===== config.mk =====
export PLATFORM = asap7
export DESIGN_NAME = pipeline_sequencer_flat
export DESIGN_NICKNAME = d
export VERILOG_FILES = /design/src/rtl/pipeline_sequencer_if.sv /design/src/rtl/pipeline_sequencer.sv /design/src/flat_wrapper.sv
export SDC_FILE = /design/constraint.sdc
export NUM_CORES = 1
export LEC_CHECK = 0
export ABC_AREA = 1
export ABC_CLOCK_PERIOD_IN_PS = 330
export BUFFER_PORTS_ARGS = -buffer_cell BUFx2_ASAP7_75t_R
export CAP_MARGIN = 20
export CORE_ASPECT_RATIO = 0.9
export CORE_MARGIN = 1
export CORE_UTILIZATION = 40
export CORNER = TC
export DETAILED_ROUTE_END_ITERATION = 6
export GPL_TIMING_DRIVEN = 0
export PLACE_DENSITY = 0.71
export SETUP_SLACK_MARGIN = 5.0
export SYNTH_ARGS = -nofsm -noshare
export SYNTH_HDL_FRONTEND = slang
export SYNTH_SLANG_ARGS = --single-unit

===== constraint.sdc =====
# times in ps, capacitances in fF
create_clock -name clock -period 330 [get_ports clock]
set_input_delay 66 -clock clock [delete_from_list [all_inputs] [get_ports clock]]
set_output_delay 66 -clock clock [all_outputs]
set_load 1 [all_outputs]

===== src/rtl/pipeline_sequencer_if.sv =====
// pipeline_sequencer_if: decode/execute control bundle between the nRisc front end and the sequencer
interface pipeline_sequencer_if;
  logic       dec_valid;
  logic [2:0] dec_rs_a;
  logic [2:0] dec_rs_b;
  logic       dec_uses_b;
  logic [2:0] dec_rd;
  logic       dec_writes;
  logic       jump_taken;
  logic       halt_req;
  logic       issue;
  logic       stall_fetch;
  logic       bubble_ex;
  logic       flush;
  logic       halted;
  logic [2:0] state;
  logic [7:0] stall_count;
  modport master (
    output dec_valid, dec_rs_a, dec_rs_b, dec_uses_b, dec_rd, dec_writes, jump_taken, halt_req,
    input  issue, stall_fetch, bubble_ex, flush, halted, state, stall_count
  );
  modport slave (
    input  dec_valid, dec_rs_a, dec_rs_b, dec_uses_b, dec_rd, dec_writes, jump_taken, halt_req,
    output issue, stall_fetch, bubble_ex, flush, halted, state, stall_count
  );
endinterface


===== src/rtl/pipeline_sequencer.sv =====
// pipeline_sequencer: RAW-hazard scoreboard, jump flush, halt drain and stall counter for the nRisc pipeline
// Ports: clock/reset (sync, active-high); bus.slave carries decode fields, jump/halt requests in,
// and issue/stall_fetch/bubble_ex/flush/halted/state/stall_count out.
module pipeline_sequencer #(
  parameter int WB_LATENCY   = 3,
  parameter int FLUSH_CYCLES = 2
) (
  input logic                 clock,
  input logic                 reset,
  pipeline_sequencer_if.slave bus
);
  typedef enum logic [2:0] {IDLE, RUN, STALL, FLUSH, HALT} state_t;
  state_t     st;
  logic [2:0] cnt [8];
  logic [2:0] fcnt;
  logic [7:0] sc;
  logic       hazard;
  logic       pending;
  always_comb begin
    hazard  = bus.dec_valid & (cnt[bus.dec_rs_a] != 3'd0 | (bus.dec_uses_b & cnt[bus.dec_rs_b] != 3'd0));
    pending = 1'b0;
    for (int i = 0; i < 8; i++) pending = pending | (cnt[i] != 3'd0);
  end
  assign bus.issue       = ~reset & st == RUN & bus.dec_valid & ~hazard & ~bus.jump_taken;
  assign bus.stall_fetch = reset | (st == RUN ? hazard : st != FLUSH);
  assign bus.bubble_ex   = ~bus.issue;
  assign bus.flush       = ~reset & st == FLUSH;
  assign bus.halted      = ~reset & st == HALT & ~pending;
  assign bus.state       = st;
  assign bus.stall_count = sc;
  always_ff @(posedge clock) begin
    if (reset) begin
      st   <= IDLE;
      fcnt <= 3'd0;
      sc   <= 8'd0;
      for (int i = 0; i < 8; i++) cnt[i] <= 3'd0;
    end else begin
      for (int i = 0; i < 8; i++)
        cnt[i] <= (bus.issue & bus.dec_writes & bus.dec_rd == 3'(i)) ? 3'(WB_LATENCY) :
                  cnt[i] != 3'd0 ? cnt[i] - 3'd1 : cnt[i];
      if (st == STALL && sc != 8'hff) sc <= sc + 8'd1;
      case (st)
        IDLE: st <= RUN;
        RUN: begin
          if (bus.jump_taken) begin
            st   <= FLUSH;
            fcnt <= 3'(FLUSH_CYCLES);
          end else if (bus.halt_req) st <= HALT;
          else if (hazard) st <= STALL;
        end
        STALL: begin
          if (bus.jump_taken) begin
            st   <= FLUSH;
            fcnt <= 3'(FLUSH_CYCLES);
          end else if (!hazard) st <= RUN;
        end
        FLUSH: begin
          if (bus.jump_taken) fcnt <= 3'(FLUSH_CYCLES);
          else if (fcnt == 3'd1) st <= RUN;
          else fcnt <= fcnt - 3'd1;
        end
        default: st <= st;
      endcase
    end
  end
endmodule

===== src/flat_wrapper.sv =====
// flat-port wrapper written by rule: the top's interface ports become plain ports
module pipeline_sequencer_flat 
#(
  parameter int WB_LATENCY   = 3,
  parameter int FLUSH_CYCLES = 2
)
  (clock, reset, bus_dec_valid, bus_dec_rs_a, bus_dec_rs_b, bus_dec_uses_b, bus_dec_rd, bus_dec_writes, bus_jump_taken, bus_halt_req, bus_issue, bus_stall_fetch, bus_bubble_ex, bus_flush, bus_halted, bus_state, bus_stall_count);
  pipeline_sequencer_if bus_i ();
  input logic clock;
  input logic reset;
  input wire logic [$bits(bus_i.dec_valid)-1:0] bus_dec_valid;
  input wire logic [$bits(bus_i.dec_rs_a)-1:0] bus_dec_rs_a;
  input wire logic [$bits(bus_i.dec_rs_b)-1:0] bus_dec_rs_b;
  input wire logic [$bits(bus_i.dec_uses_b)-1:0] bus_dec_uses_b;
  input wire logic [$bits(bus_i.dec_rd)-1:0] bus_dec_rd;
  input wire logic [$bits(bus_i.dec_writes)-1:0] bus_dec_writes;
  input wire logic [$bits(bus_i.jump_taken)-1:0] bus_jump_taken;
  input wire logic [$bits(bus_i.halt_req)-1:0] bus_halt_req;
  output wire logic [$bits(bus_i.issue)-1:0] bus_issue;
  output wire logic [$bits(bus_i.stall_fetch)-1:0] bus_stall_fetch;
  output wire logic [$bits(bus_i.bubble_ex)-1:0] bus_bubble_ex;
  output wire logic [$bits(bus_i.flush)-1:0] bus_flush;
  output wire logic [$bits(bus_i.halted)-1:0] bus_halted;
  output wire logic [$bits(bus_i.state)-1:0] bus_state;
  output wire logic [$bits(bus_i.stall_count)-1:0] bus_stall_count;
  assign bus_i.dec_valid = bus_dec_valid;
  assign bus_i.dec_rs_a = bus_dec_rs_a;
  assign bus_i.dec_rs_b = bus_dec_rs_b;
  assign bus_i.dec_uses_b = bus_dec_uses_b;
  assign bus_i.dec_rd = bus_dec_rd;
  assign bus_i.dec_writes = bus_dec_writes;
  assign bus_i.jump_taken = bus_jump_taken;
  assign bus_i.halt_req = bus_halt_req;
  assign bus_issue = bus_i.issue;
  assign bus_stall_fetch = bus_i.stall_fetch;
  assign bus_bubble_ex = bus_i.bubble_ex;
  assign bus_flush = bus_i.flush;
  assign bus_halted = bus_i.halted;
  assign bus_state = bus_i.state;
  assign bus_stall_count = bus_i.stall_count;
  pipeline_sequencer #(.WB_LATENCY(WB_LATENCY), .FLUSH_CYCLES(FLUSH_CYCLES)) u_core (.clock(clock), .reset(reset), .bus(bus_i));
endmodule

==> qor.yml, run 1 <==
outcome:
  outcome: "finished with violations"
  violations: "setup timing"
placement:
  dp.cells: 403
  gp_congestion: 0.534
  dpl.hpwl_um: 507
  port_buffers: 27
power:
  ir_drop_mv: 1.95
  powerDensity_mw_per_mm2: 6780
  power.leakage_nw: 42.1
  p_total_w: 0.000295
global_routing:
  grt_util_m3_pct: 10.4
  grt_pass1_vias: 2319
  grt.total_usage_pct: 5.85
  busiest_layer: "M2"
  grt-ovfl-total: 0
  grt_pass1_wl_um: 1040
  use_m4_pct: 1.43
  grt_max_degree: 12
  m2_usage_pct: 14.6
sta:
  fin_ws_ps: -28.1
  finalMaxSlewViolations: 0
  finalHoldViolCount: 0
  finClkSkew_ps: 6.91
  relSlewSlack_pct: 72.5
  final.period_utilization_pct: 109
  min_period_ps: 358
  setup_viol: 4
  max_freq_mhz: 2790
  rsz0062_at_grt: "yes"
  tightestPinTransition_ps: 88.1
  whs_ps: 43.2
routing:
  first_iter_violations: 49
  avgViaCountPerCell: 6.12
  wl_per_cell_um: 1.49
  drcViolationCount: 0
  dr.pass1.iters: 2
  vias: 2637
  ant_nets: 0
  wl_um: 644
worst_setup_path:
  critical_path_class: "reg -> out"
  worstPathArrival_ps: 292
  crit_family: "flip-flops"
  cp_slowest_cell: "DFFHQNx1"
  cpMostUsedCell: "AOI21x1"
  cp_num_buf_inv: 1
  crit_required_ps: 264
  crit_chain: "AND3x1 -> AOI21x1 -> NAND2x1 -> AOI21x1 -> NOR2x1 -> AOI21x1 -> AO21x1 -> BUFx3"
  start_kind: "register"
  critPathMaxFanout: 6
  slowest_delay_ps: 82
  cp-end-kind: "output port"
cts:
  numCtsBuffers: 5
  cts_htree_levels: 2
  path_clk_slew_ps: 38
  clock_path_buffers: 2
  insertion_delay_ps: 54
  cts.sinks: 38
  cts_tree: "built"
  cts-root-buf: "BUFx2"
  cts_hold_buffers: 0
cells_and_area:
  mostFrequentLayoutCell: "INVx1"
  nNetsFinal: 380
  final_cell_mix: "50 x INVx1, 38 x AOI21x1, 38 x DFFHQNx1"
  syn2layout_area_growth_pct: 16.8
  finish.utilization_pct: 48.2
  multiInputGateArea_um2: 22.7
  drive_gt1_share_pct: 31.0
  antennaDiodeCount: 0
  fillers: 459
  stdcell_count: 431
  seqCellArea_um2: 11.1
hold_path:
  hold_class: "in -> reg"
logic_synthesis:
  synth-seq-cells: 38
  seq_area_frac_synth_pct: 29.7
  syn_inst: 310
  syn_area_um2: 37.3
  syn_nets: 326
  ys_warn_count: 1
  ys_types: 29
  syn_avg_cell_area_um2: 0.120
floorplanning:
  fp.dieW_um: 12.2
  core_um2: 90.5
  start_util_pct: 41.3
  dieArea_um2: 136
  fp-row-count: 33
  io_pins: 32
  die_h_um: 11.2
flow_run:
  max-cap-violations: 0
sequential cells by signal (all words and copies together) (netlist names):
register                flops
u_core.fcnt                 3
u_core.bus.state            3
u_core.cnt                 24
u_core.bus.stall_count      8
repair_timing:
action                                 in CTS  in global routing
setup endpoints to repair                   4                  4
pin swaps                                   7                  4
resized for setup                           3                  0
setup buffers                              15                  5
endpoints found under the hold margin       0                  0
kinds of logic after synthesis:
logic type / Yosys count / share of synthesized area, %
AND/OR/NAND/NOR: 131 / 36.9
flip-flops: 38 / 29.7
AO/OA/AOI/OAI: 80 / 24.0
buffers and inverters: 61 / 9.45
final cells by class:
| type | instances | share of cell area (%) |
|---|---|---|
| buffer | 8 | 2.37 |
| multi-input combinational | 211 | 52.1 |
| sequential | 38 | 25.4 |
| clock buffer | 7 | 1.17 |
| timing repair buffer | 47 | 8.63 |
| inverter | 53 | 5.72 |
| tap | 66 | 4.41 |
| clock inverter | 1 | 0.167 |
synthesized netlist by cell type (all sizes together):
| cell type | n | area share [%] |
|---|---|---|
| AND2 | 19 | 5.4 |
| AOI21 | 38 | 12 |
| AO32 | 1 | 0.31 |
| BUF | 8 | 2.8 |
| OR3 | 6 | 1.4 |
| AND3 | 14 | 3.3 |
| OR2 | 6 | 1.4 |
| AO21 | 10 | 2.3 |
| OAI21 | 16 | 5.0 |
| OA211 | 2 | 0.63 |
| INV | 53 | 6.7 |
| AND4 | 1 | 0.31 |
| OR4 | 1 | 0.27 |
| AOI221 | 1 | 0.55 |
| AND5 | 4 | 1.3 |
| NAND2 | 37 | 8.8 |
| NOR2 | 28 | 6.9 |
| DFFHQN | 38 | 30 |
| OA21 | 12 | 3.3 |
| NAND3 | 15 | 7.9 |
stage by stage:
stage	setup TNS, ps	cell area [µm²]	setup WS (ps)
finish	-74.5	43.6	-28.1
global route	-127	43.6	-43.2
CTS	-93.8	43.2	-32.8
detailed placement	-1.25	41.2	-1.25
global placement	-1.01	41.2	-1.01
floorplan	0	37.3	37.7
worst paths after layout:
| kind | start | to | slack, ps | cells after the start |
|---|---|---|---|---|
| worst min-delay path | reset | u_core.bus.stall_count[1] | 43 | 3 |
| worst max register to register | u_core.cnt[6][0] | u_core.cnt[0][0] | 24 | 9 |
| worst min register to register | u_core.bus.stall_count[1] | u_core.bus.stall_count[1] | 57 | 1 |
| worst max-delay path | u_core.cnt[6][0] | bus_stall_fetch | -28 | 8 |
power by group:
part / total [W] / switching [W] / internal, W
clock: 0.0000675 / 0.0000449 / 0.0000226
sequential: 0.000151 / 0.00000586 / 0.000145
combinational: 0.0000773 / 0.0000444 / 0.0000329
worst min-delay path: cells and delay by family:
family | cells | cell delay [ps]
buffers and inverters | 1 | 21
AOI/OAI and AO/OA | 2 | 27
layer usage:
layer  share of wire, %  wire [µm]  vias up
M3                   45        288      104
M2                   45        289     1399
M6                    0          0        0
M7                    0          0        -
M1                    -          -     1110
M4                  6.2         40       24
M5                  3.9         25        0
Power figures use the tool's default switching activity.
==> run 2: changes to the inputs <==
CORE_ASPECT_RATIO = default   (was 0.9)
==> run 2 against run 1 <==
Compared with the run above:
- the run still ends with setup timing unresolved
- final cell count grew 1.6%
- core utilization is 1.1 points higher
- power grew 21%
- routed wire length is 0.78% higher
- worst setup slack worse by 5.2 ps
- via count grew 0.23%
- highest routed layer unchanged
==> qor.yml, run 2 (synthesized netlist as in run 1, its figures left out) <==
outcome:
  outcome: "finished with violations"
  violations: "setup timing"
cts:
  clock_path_buffers: 2  # unchanged
  cts.sinks: 38  # unchanged
  insertion_delay_ps: 56  # +2 ps
  cts_htree_levels: 2  # unchanged
  cts_hold_buffers: 0  # unchanged
  cts_tree: "built"
  numCtsBuffers: 5  # unchanged
  path_clk_slew_ps: 42  # +4 ps
  cts-root-buf: "BUFx2"
placement:
  dp.cells: 407  # +0.99%
  gp_congestion: 0.555  # +3.8%
  dpl.hpwl_um: 507  # -0.16%
  port_buffers: 27  # unchanged
routing:
  vias: 2643  # +0.23%
  first_iter_violations: 36  # -27%
  dr.pass1.iters: 2  # unchanged
  avgViaCountPerCell: 6.03  # -1.4%
  wl_um: 649  # +0.78%
  wl_per_cell_um: 1.48  # -0.83%
  ant_nets: 0  # unchanged
  drcViolationCount: 0  # unchanged
power:
  ir_drop_mv: 2.69  # +38%
  power.leakage_nw: 44.1  # +4.8%
  powerDensity_mw_per_mm2: 7960  # +18%
sta:
  setup_viol: 4  # unchanged
  tightestPinTransition_ps: 87.2  # -0.837 ps
  final.period_utilization_pct: 110  # +1.6 points
  finClkSkew_ps: 6.00  # -0.906 ps
  fin_ws_ps: -33.3  # -5.16 ps
  rsz0062_at_grt: "yes"
  max_freq_mhz: 2750  # -1.4%
  min_period_ps: 363  # +5.16 ps
  finalHoldViolCount: 0  # unchanged
  finalMaxSlewViolations: 0  # unchanged
  relSlewSlack_pct: 72.7  # +0.26 points
global_routing:
  use_m4_pct: 1.71  # +0.29 points
  grt_util_m3_pct: 12.3  # +1.9 points
  grt.total_usage_pct: 6.06  # +0.21 points
  grt-ovfl-total: 0  # unchanged
  busiest_layer: "M2"
  grt_max_degree: 14  # +2
  grt_pass1_wl_um: 1080  # +4.3%
  m2_usage_pct: 13.2  # -1.4 points
  grt_pass1_vias: 2583  # +11%
floorplanning:
  start_util_pct: 41.1  # -0.17 points
  io_pins: 32  # unchanged
  dieArea_um2: 136  # about the same
  fp.dieW_um: 11.7  # -4.3%
  die_h_um: 11.7  # +4.4%
  core_um2: 90.8  # +0.42%
  fp-row-count: 35  # +6.1%
worst_setup_path:
  crit_required_ps: 264  # about the same
  r2r_end: "u_core.bus.state[0]"
  cpMostUsedCell: "AOI21x1"
  crit-reg2reg-launch: "u_core.cnt[4][0]"
  crit_path_start: "u_core.cnt[4][0]"
  reg2regPathDepth: 13  # +4
  worstPathArrival_ps: 297  # +5 ps
  reg2reg_setup_slack_ps: 24  # about the same
  cp_slowest_cell: "DFFHQNx1"
  crit_path_end: "bus_stall_fetch"
  slowest_delay_ps: 69  # -12 ps
  critical_path_class: "reg -> out"
  path_depth: 10  # +2
  cp-end-kind: "output port"
  critPathMaxFanout: 3  # -3
  crit_family: "compound AO/OA/AOI/OAI gates"
  crit_chain: "BUFx3 -> AOI21x1 -> NOR2x1 -> NAND2x1 -> NAND2x1 -> AOI21x1 -> NAND2x2 -> AOI21x1 -> AO21x1 -> BUFx3"
  start_kind: "register"
  cp_num_buf_inv: 2  # +1
flow_run:
  max-cap-violations: 0  # unchanged
hold_path:
  hold_class: "in -> reg"
cells_and_area:
  syn2layout_area_growth_pct: 19.9
  stdcell_count: 438  # +1.6%
  final_cell_mix: "49 x INVx1, 38 x AOI21x1, 37 x DFFHQNx1"
  mostFrequentLayoutCell: "INVx1"
  antennaDiodeCount: 0  # unchanged
  finish.utilization_pct: 49.3  # +1.1 points
  largest_reg_flops: 24  # unchanged
  drive_gt1_share_pct: 32.1  # +1.1 points
  nNetsFinal: 383  # +0.79%
  regMostFlops: "u_core.cnt"
run 2: cell count changes in the layout (fill, tap and decap cells not counted), sizes merged:
cell / previous run / this run
BUF: 62 / 65
run 2: per-stage QoR:
step	hold slack, ps	power, W	area (µm²)	TNS, ps	setup slack (ps)
floorplan	55.5	0.000220	37.3	0	37.7
global placement	57.1	0.000232	41.3	-0.764	-0.764
detailed placement	58.4	0.000233	41.3	-2.67	-2.67
CTS	36.5	0.000356	44.4	-94.8	-35.0
global route	36.2	0.000365	44.7	-129	-45.4
finish	38.1	0.000356	44.7	-84.1	-33.3
run 2: layout make-up:
cell class,count,area [µm²]
Fill cell,481,46.1
Sequential cell,38,11.1
Clock inverter,1,0.0729
Clock buffer,7,1.24
Timing Repair Buffer,50,4.04
Multi-Input combinational cell,211,22.7
Inverter,53,2.51
Buffer,8,1.04
Tap cell,70,2.04
run 2: worst min-delay path, delay by kind of cell:
kind,cells,cell delay (ps)
compound gates,2,27
buf+inv,1,22
run 2: what timing repair did:
item	in CTS	in global routing
pin swaps	12	7
gates cloned	0	0
gates resized for setup	4	2
setup buffers	19	4
setup endpoints to repair	4	4
run 2: worst min-delay path by stage:
stage                         startpoint                        end  slack [ps]  cells past startpoint
3_3_place_gp   u_core.bus.stall_count[1]  u_core.bus.stall_count[1]          57                      1
4_1_cts                            reset  u_core.bus.stall_count[1]          37                      3
6_report                           reset  u_core.bus.stall_count[1]          38                      3
5_1_grt                            reset  u_core.bus.stall_count[1]          36                      3
2_1_floorplan  u_core.bus.stall_count[1]  u_core.bus.stall_count[1]          56                      1
3_5_place_dp   u_core.bus.stall_count[1]  u_core.bus.stall_count[1]          58                      1
run 2: layer usage:
| layer | vias up | wire length [µm] |
|---|---|---|
| M7 | - | 0 |
| M6 | 0 | 0 |
| M5 | 0 | 24 |
| M4 | 26 | 46 |
| M3 | 95 | 315 |
| M2 | 1407 | 263 |
| M1 | 1115 | - |
run 2: power by group:
group          internal (W)  switching [W]   total, W
combinational     0.0000334      0.0000444  0.0000778
sequential         0.000145     0.00000575   0.000150
clock             0.0000766      0.0000516   0.000128
total              0.000255       0.000102   0.000356
==> run 3: changes to the inputs <==
BUFFER_PORTS_ARGS = -buffer_cell BUFx3_ASAP7_75t_R   (was -buffer_cell BUFx2_ASAP7_75t_R)
==> run 3 against run 2 <==
Compared with the run above:
- the flow still finishes with violations (setup timing)
- hold slack gained 2.1 ps
- core utilization grew 1.6 points
- via count grew 0.83%
- power shrank 4.2%
- first-iteration DRC count grew 100%
- fmax grew 1.1%
- die area is the same
- worst setup slack gained 4.0 ps
- sequential share of layout area shrank 0.79 points
==> qor.yml, run 3 (synthesized netlist as in run 1, its figures left out) <==
worst_setup_path:
  cp-end-kind: "output port"
  critical_path_class: "reg -> out"
  crit_path_start: "u_core.cnt[0][1]"
  worstPathArrival_ps: 293  # -4 ps
  start_kind: "register"
  crit_required_ps: 264  # about the same
  critPathMaxFanout: 3  # unchanged
  crit-reg2reg-launch: "u_core.cnt[4][0]"
  reg2regPathDepth: 11  # -2
routing:
  m4_wirelength_um: 44  # -4.3%
  wl_per_cell_um: 1.46  # -1.8%
  avgViaCountPerCell: 5.90  # -2.3%
  vias: 2665  # +0.83%
  dr.pass1.iters: 3  # +1
  first_iter_violations: 72  # +100%
  wl_m2_um: 272  # +3.4%
  wl_um: 658  # +1.4%
  m3_length_um: 318  # +0.95%
  drcViolationCount: 0  # unchanged
  ant_nets: 0  # unchanged
cells_and_area:
  largest_reg_flops: 24  # unchanged
  multiInputGateArea_um2: 22.8  # +0.26%
  regMostFlops: "u_core.cnt"
  syn2layout_area_growth_pct: 23.7
  seqCellArea_um2: 11.1  # -0.13%
  final_cell_mix: "66 x BUFx3, 49 x INVx1, 38 x AOI21x1, 38 x DFFHQNx1, 36 x NAND2x1"
  fillers: 485  # +0.83%
  stdcell_count: 452  # +3.2%
  antennaDiodeCount: 0  # unchanged
  nNetsFinal: 397  # +3.7%
  drive_gt1_share_pct: 34.3  # +2.2 points
  mostFrequentLayoutCell: "BUFx3"
global_routing:
  grt-ovfl-total: 0  # unchanged
  grt_max_degree: 13  # -1
  grt_pass1_vias: 2577  # -0.23%
  grt_pass1_wl_um: 1110  # +2.6%
  grt.total_usage_pct: 6.27  # +0.21 points
power:
  p_int_w: 0.000244  # -4.3%
  ir_drop_mv: 2.47  # -7.9%
  power.leakage_nw: 47.8  # +8.4%
  pwr-share-comb_pct: 23.4  # +1.6 points
  switchingPower_w: 0.0000979  # -3.8%
  seqPwrFrac_pct: 44.1  # +1.9 points
  pwr-share-clk_pct: 32.5  # -3.5 points
  sw_frac_of_total_pct: 28.7  # +0.12 points
  powerDensity_mw_per_mm2: 7400  # -7.1%
sta:
  min_period_ps: 359  # -3.97 ps
  final.period_utilization_pct: 109  # -1.2 points
  finClkSkew_ps: 5.07  # -0.938 ps
  finalMaxSlewViolations: 0  # unchanged
  max_freq_mhz: 2780  # +1.1%
  relSlewSlack_pct: 72.7  # about the same
  fin_ws_ps: -29.3  # +3.97 ps
  rsz0062_at_grt: "yes"
  tightestPinTransition_ps: 87.4  # +0.132 ps
  setup_viol: 4  # unchanged
  finalHoldViolCount: 0  # unchanged
floorplanning:
  fp.dieW_um: 11.7  # unchanged
  die_h_um: 11.7  # unchanged
  fp-row-count: 35  # unchanged
  dieArea_um2: 136  # unchanged
  start_util_pct: 41.1  # unchanged
  io_pins: 32  # unchanged
  core_um2: 90.8  # unchanged
hold_path:
  hold_class: "in -> reg"
  holdPathStages: 3  # unchanged
  hp-start: "reset"
cts:
  clock_path_buffers: 2  # unchanged
  numCtsBuffers: 5  # unchanged
  insertion_delay_ps: 54  # -2 ps
  path_clk_slew_ps: 37  # -5 ps
  cts_htree_levels: 2  # unchanged
  cts_tree: "built"
  cts.sinks: 38  # unchanged
  cts_hold_buffers: 0  # unchanged
  cts-root-buf: "BUFx2"
outcome:
  violations: "setup timing"
  outcome: "finished with violations"
placement:
  port_buffers: 27  # unchanged
  gp_congestion: 0.545  # -1.7%
  pre_cts_ws_ps: 2.76  # +5.44 ps
  dpl.hpwl_um: 512  # +1.1%
  dp.cells: 407  # unchanged
flow_run:
  max-cap-violations: 0  # unchanged
-- run 3: cell types whose count changed in the layout (fill, tap and decap cells not counted), sizes merged --
cell	change
INV	-1
BUF	+15
-- run 3: worst max-delay path: stages, from the launching register on --
cell	delay, ps
DFFHQNx1	63
NAND3x1	34
INVx1	19
OAI21x1	16
NOR2x1	13
OAI21x1	22
NAND2x2	16
AOI21x1	16
AO21x1	21
BUFx3	18
-- run 3: final cells by class --
| type | instances | area share (%) |
|---|---|---|
| inverter | 53 | 5.43 |
| buffer | 8 | 2.24 |
| clock buffer | 8 | 2.43 |
| multi-input combinational | 211 | 49.3 |
| sequential | 38 | 24.0 |
| timing repair buffer | 64 | 12.1 |
| tap | 70 | 4.42 |
-- run 3: final timing paths --
path                                to  slack (ps)
min          u_core.bus.stall_count[1]          40
max                    bus_stall_fetch         -29
min reg2reg  u_core.bus.stall_count[6]          54
max reg2reg           u_core.cnt[2][0]          33
-- run 3: per-stage QoR --
step	utilization, %	total power [W]	hold slack, ps	setup TNS (ps)	area (µm²)
CTS	50.4	0.000343	38.5	-73.6	45.8
global placement	45.9	0.000235	57.2	0	41.7
floorplan	-	0.000220	55.5	0	37.3
detailed placement	45.9	0.000235	57.6	0	41.7
finish	50.8	0.000341	40.2	-75.2	46.2
global route	50.8	0.000351	37.7	-125	46.2
-- run 3: timing repair --
action / 4_1_cts / 5_1_grt
setup buffers: 33 / 4
pin swaps: 11 / 11
endpoints found under the setup margin: 4 / 4
resized for setup: 2 / 0
-- run 3: power groups by stage --
stage	combinational (W)	sequential [W]	clock (W)
floorplan	0.0000641	0.000156	0
global placement	0.0000778	0.000157	0
detailed placement	0.0000783	0.000157	0
CTS	0.0000802	0.000151	0.000112
global route	0.0000842	0.000151	0.000116
finish	0.0000800	0.000151	0.000111
-- run 3: metal layers --
metal  part of all wire [%]  global-route usage [%]  up-vias
M7                        0                       0        -
M6                        0                       0        0
M5                      3.3                    2.11        0
M4                      6.7                    1.83       23
M3                       48                    12.4       97
M2                       41                    14.1     1402
M1                        -                       -     1143
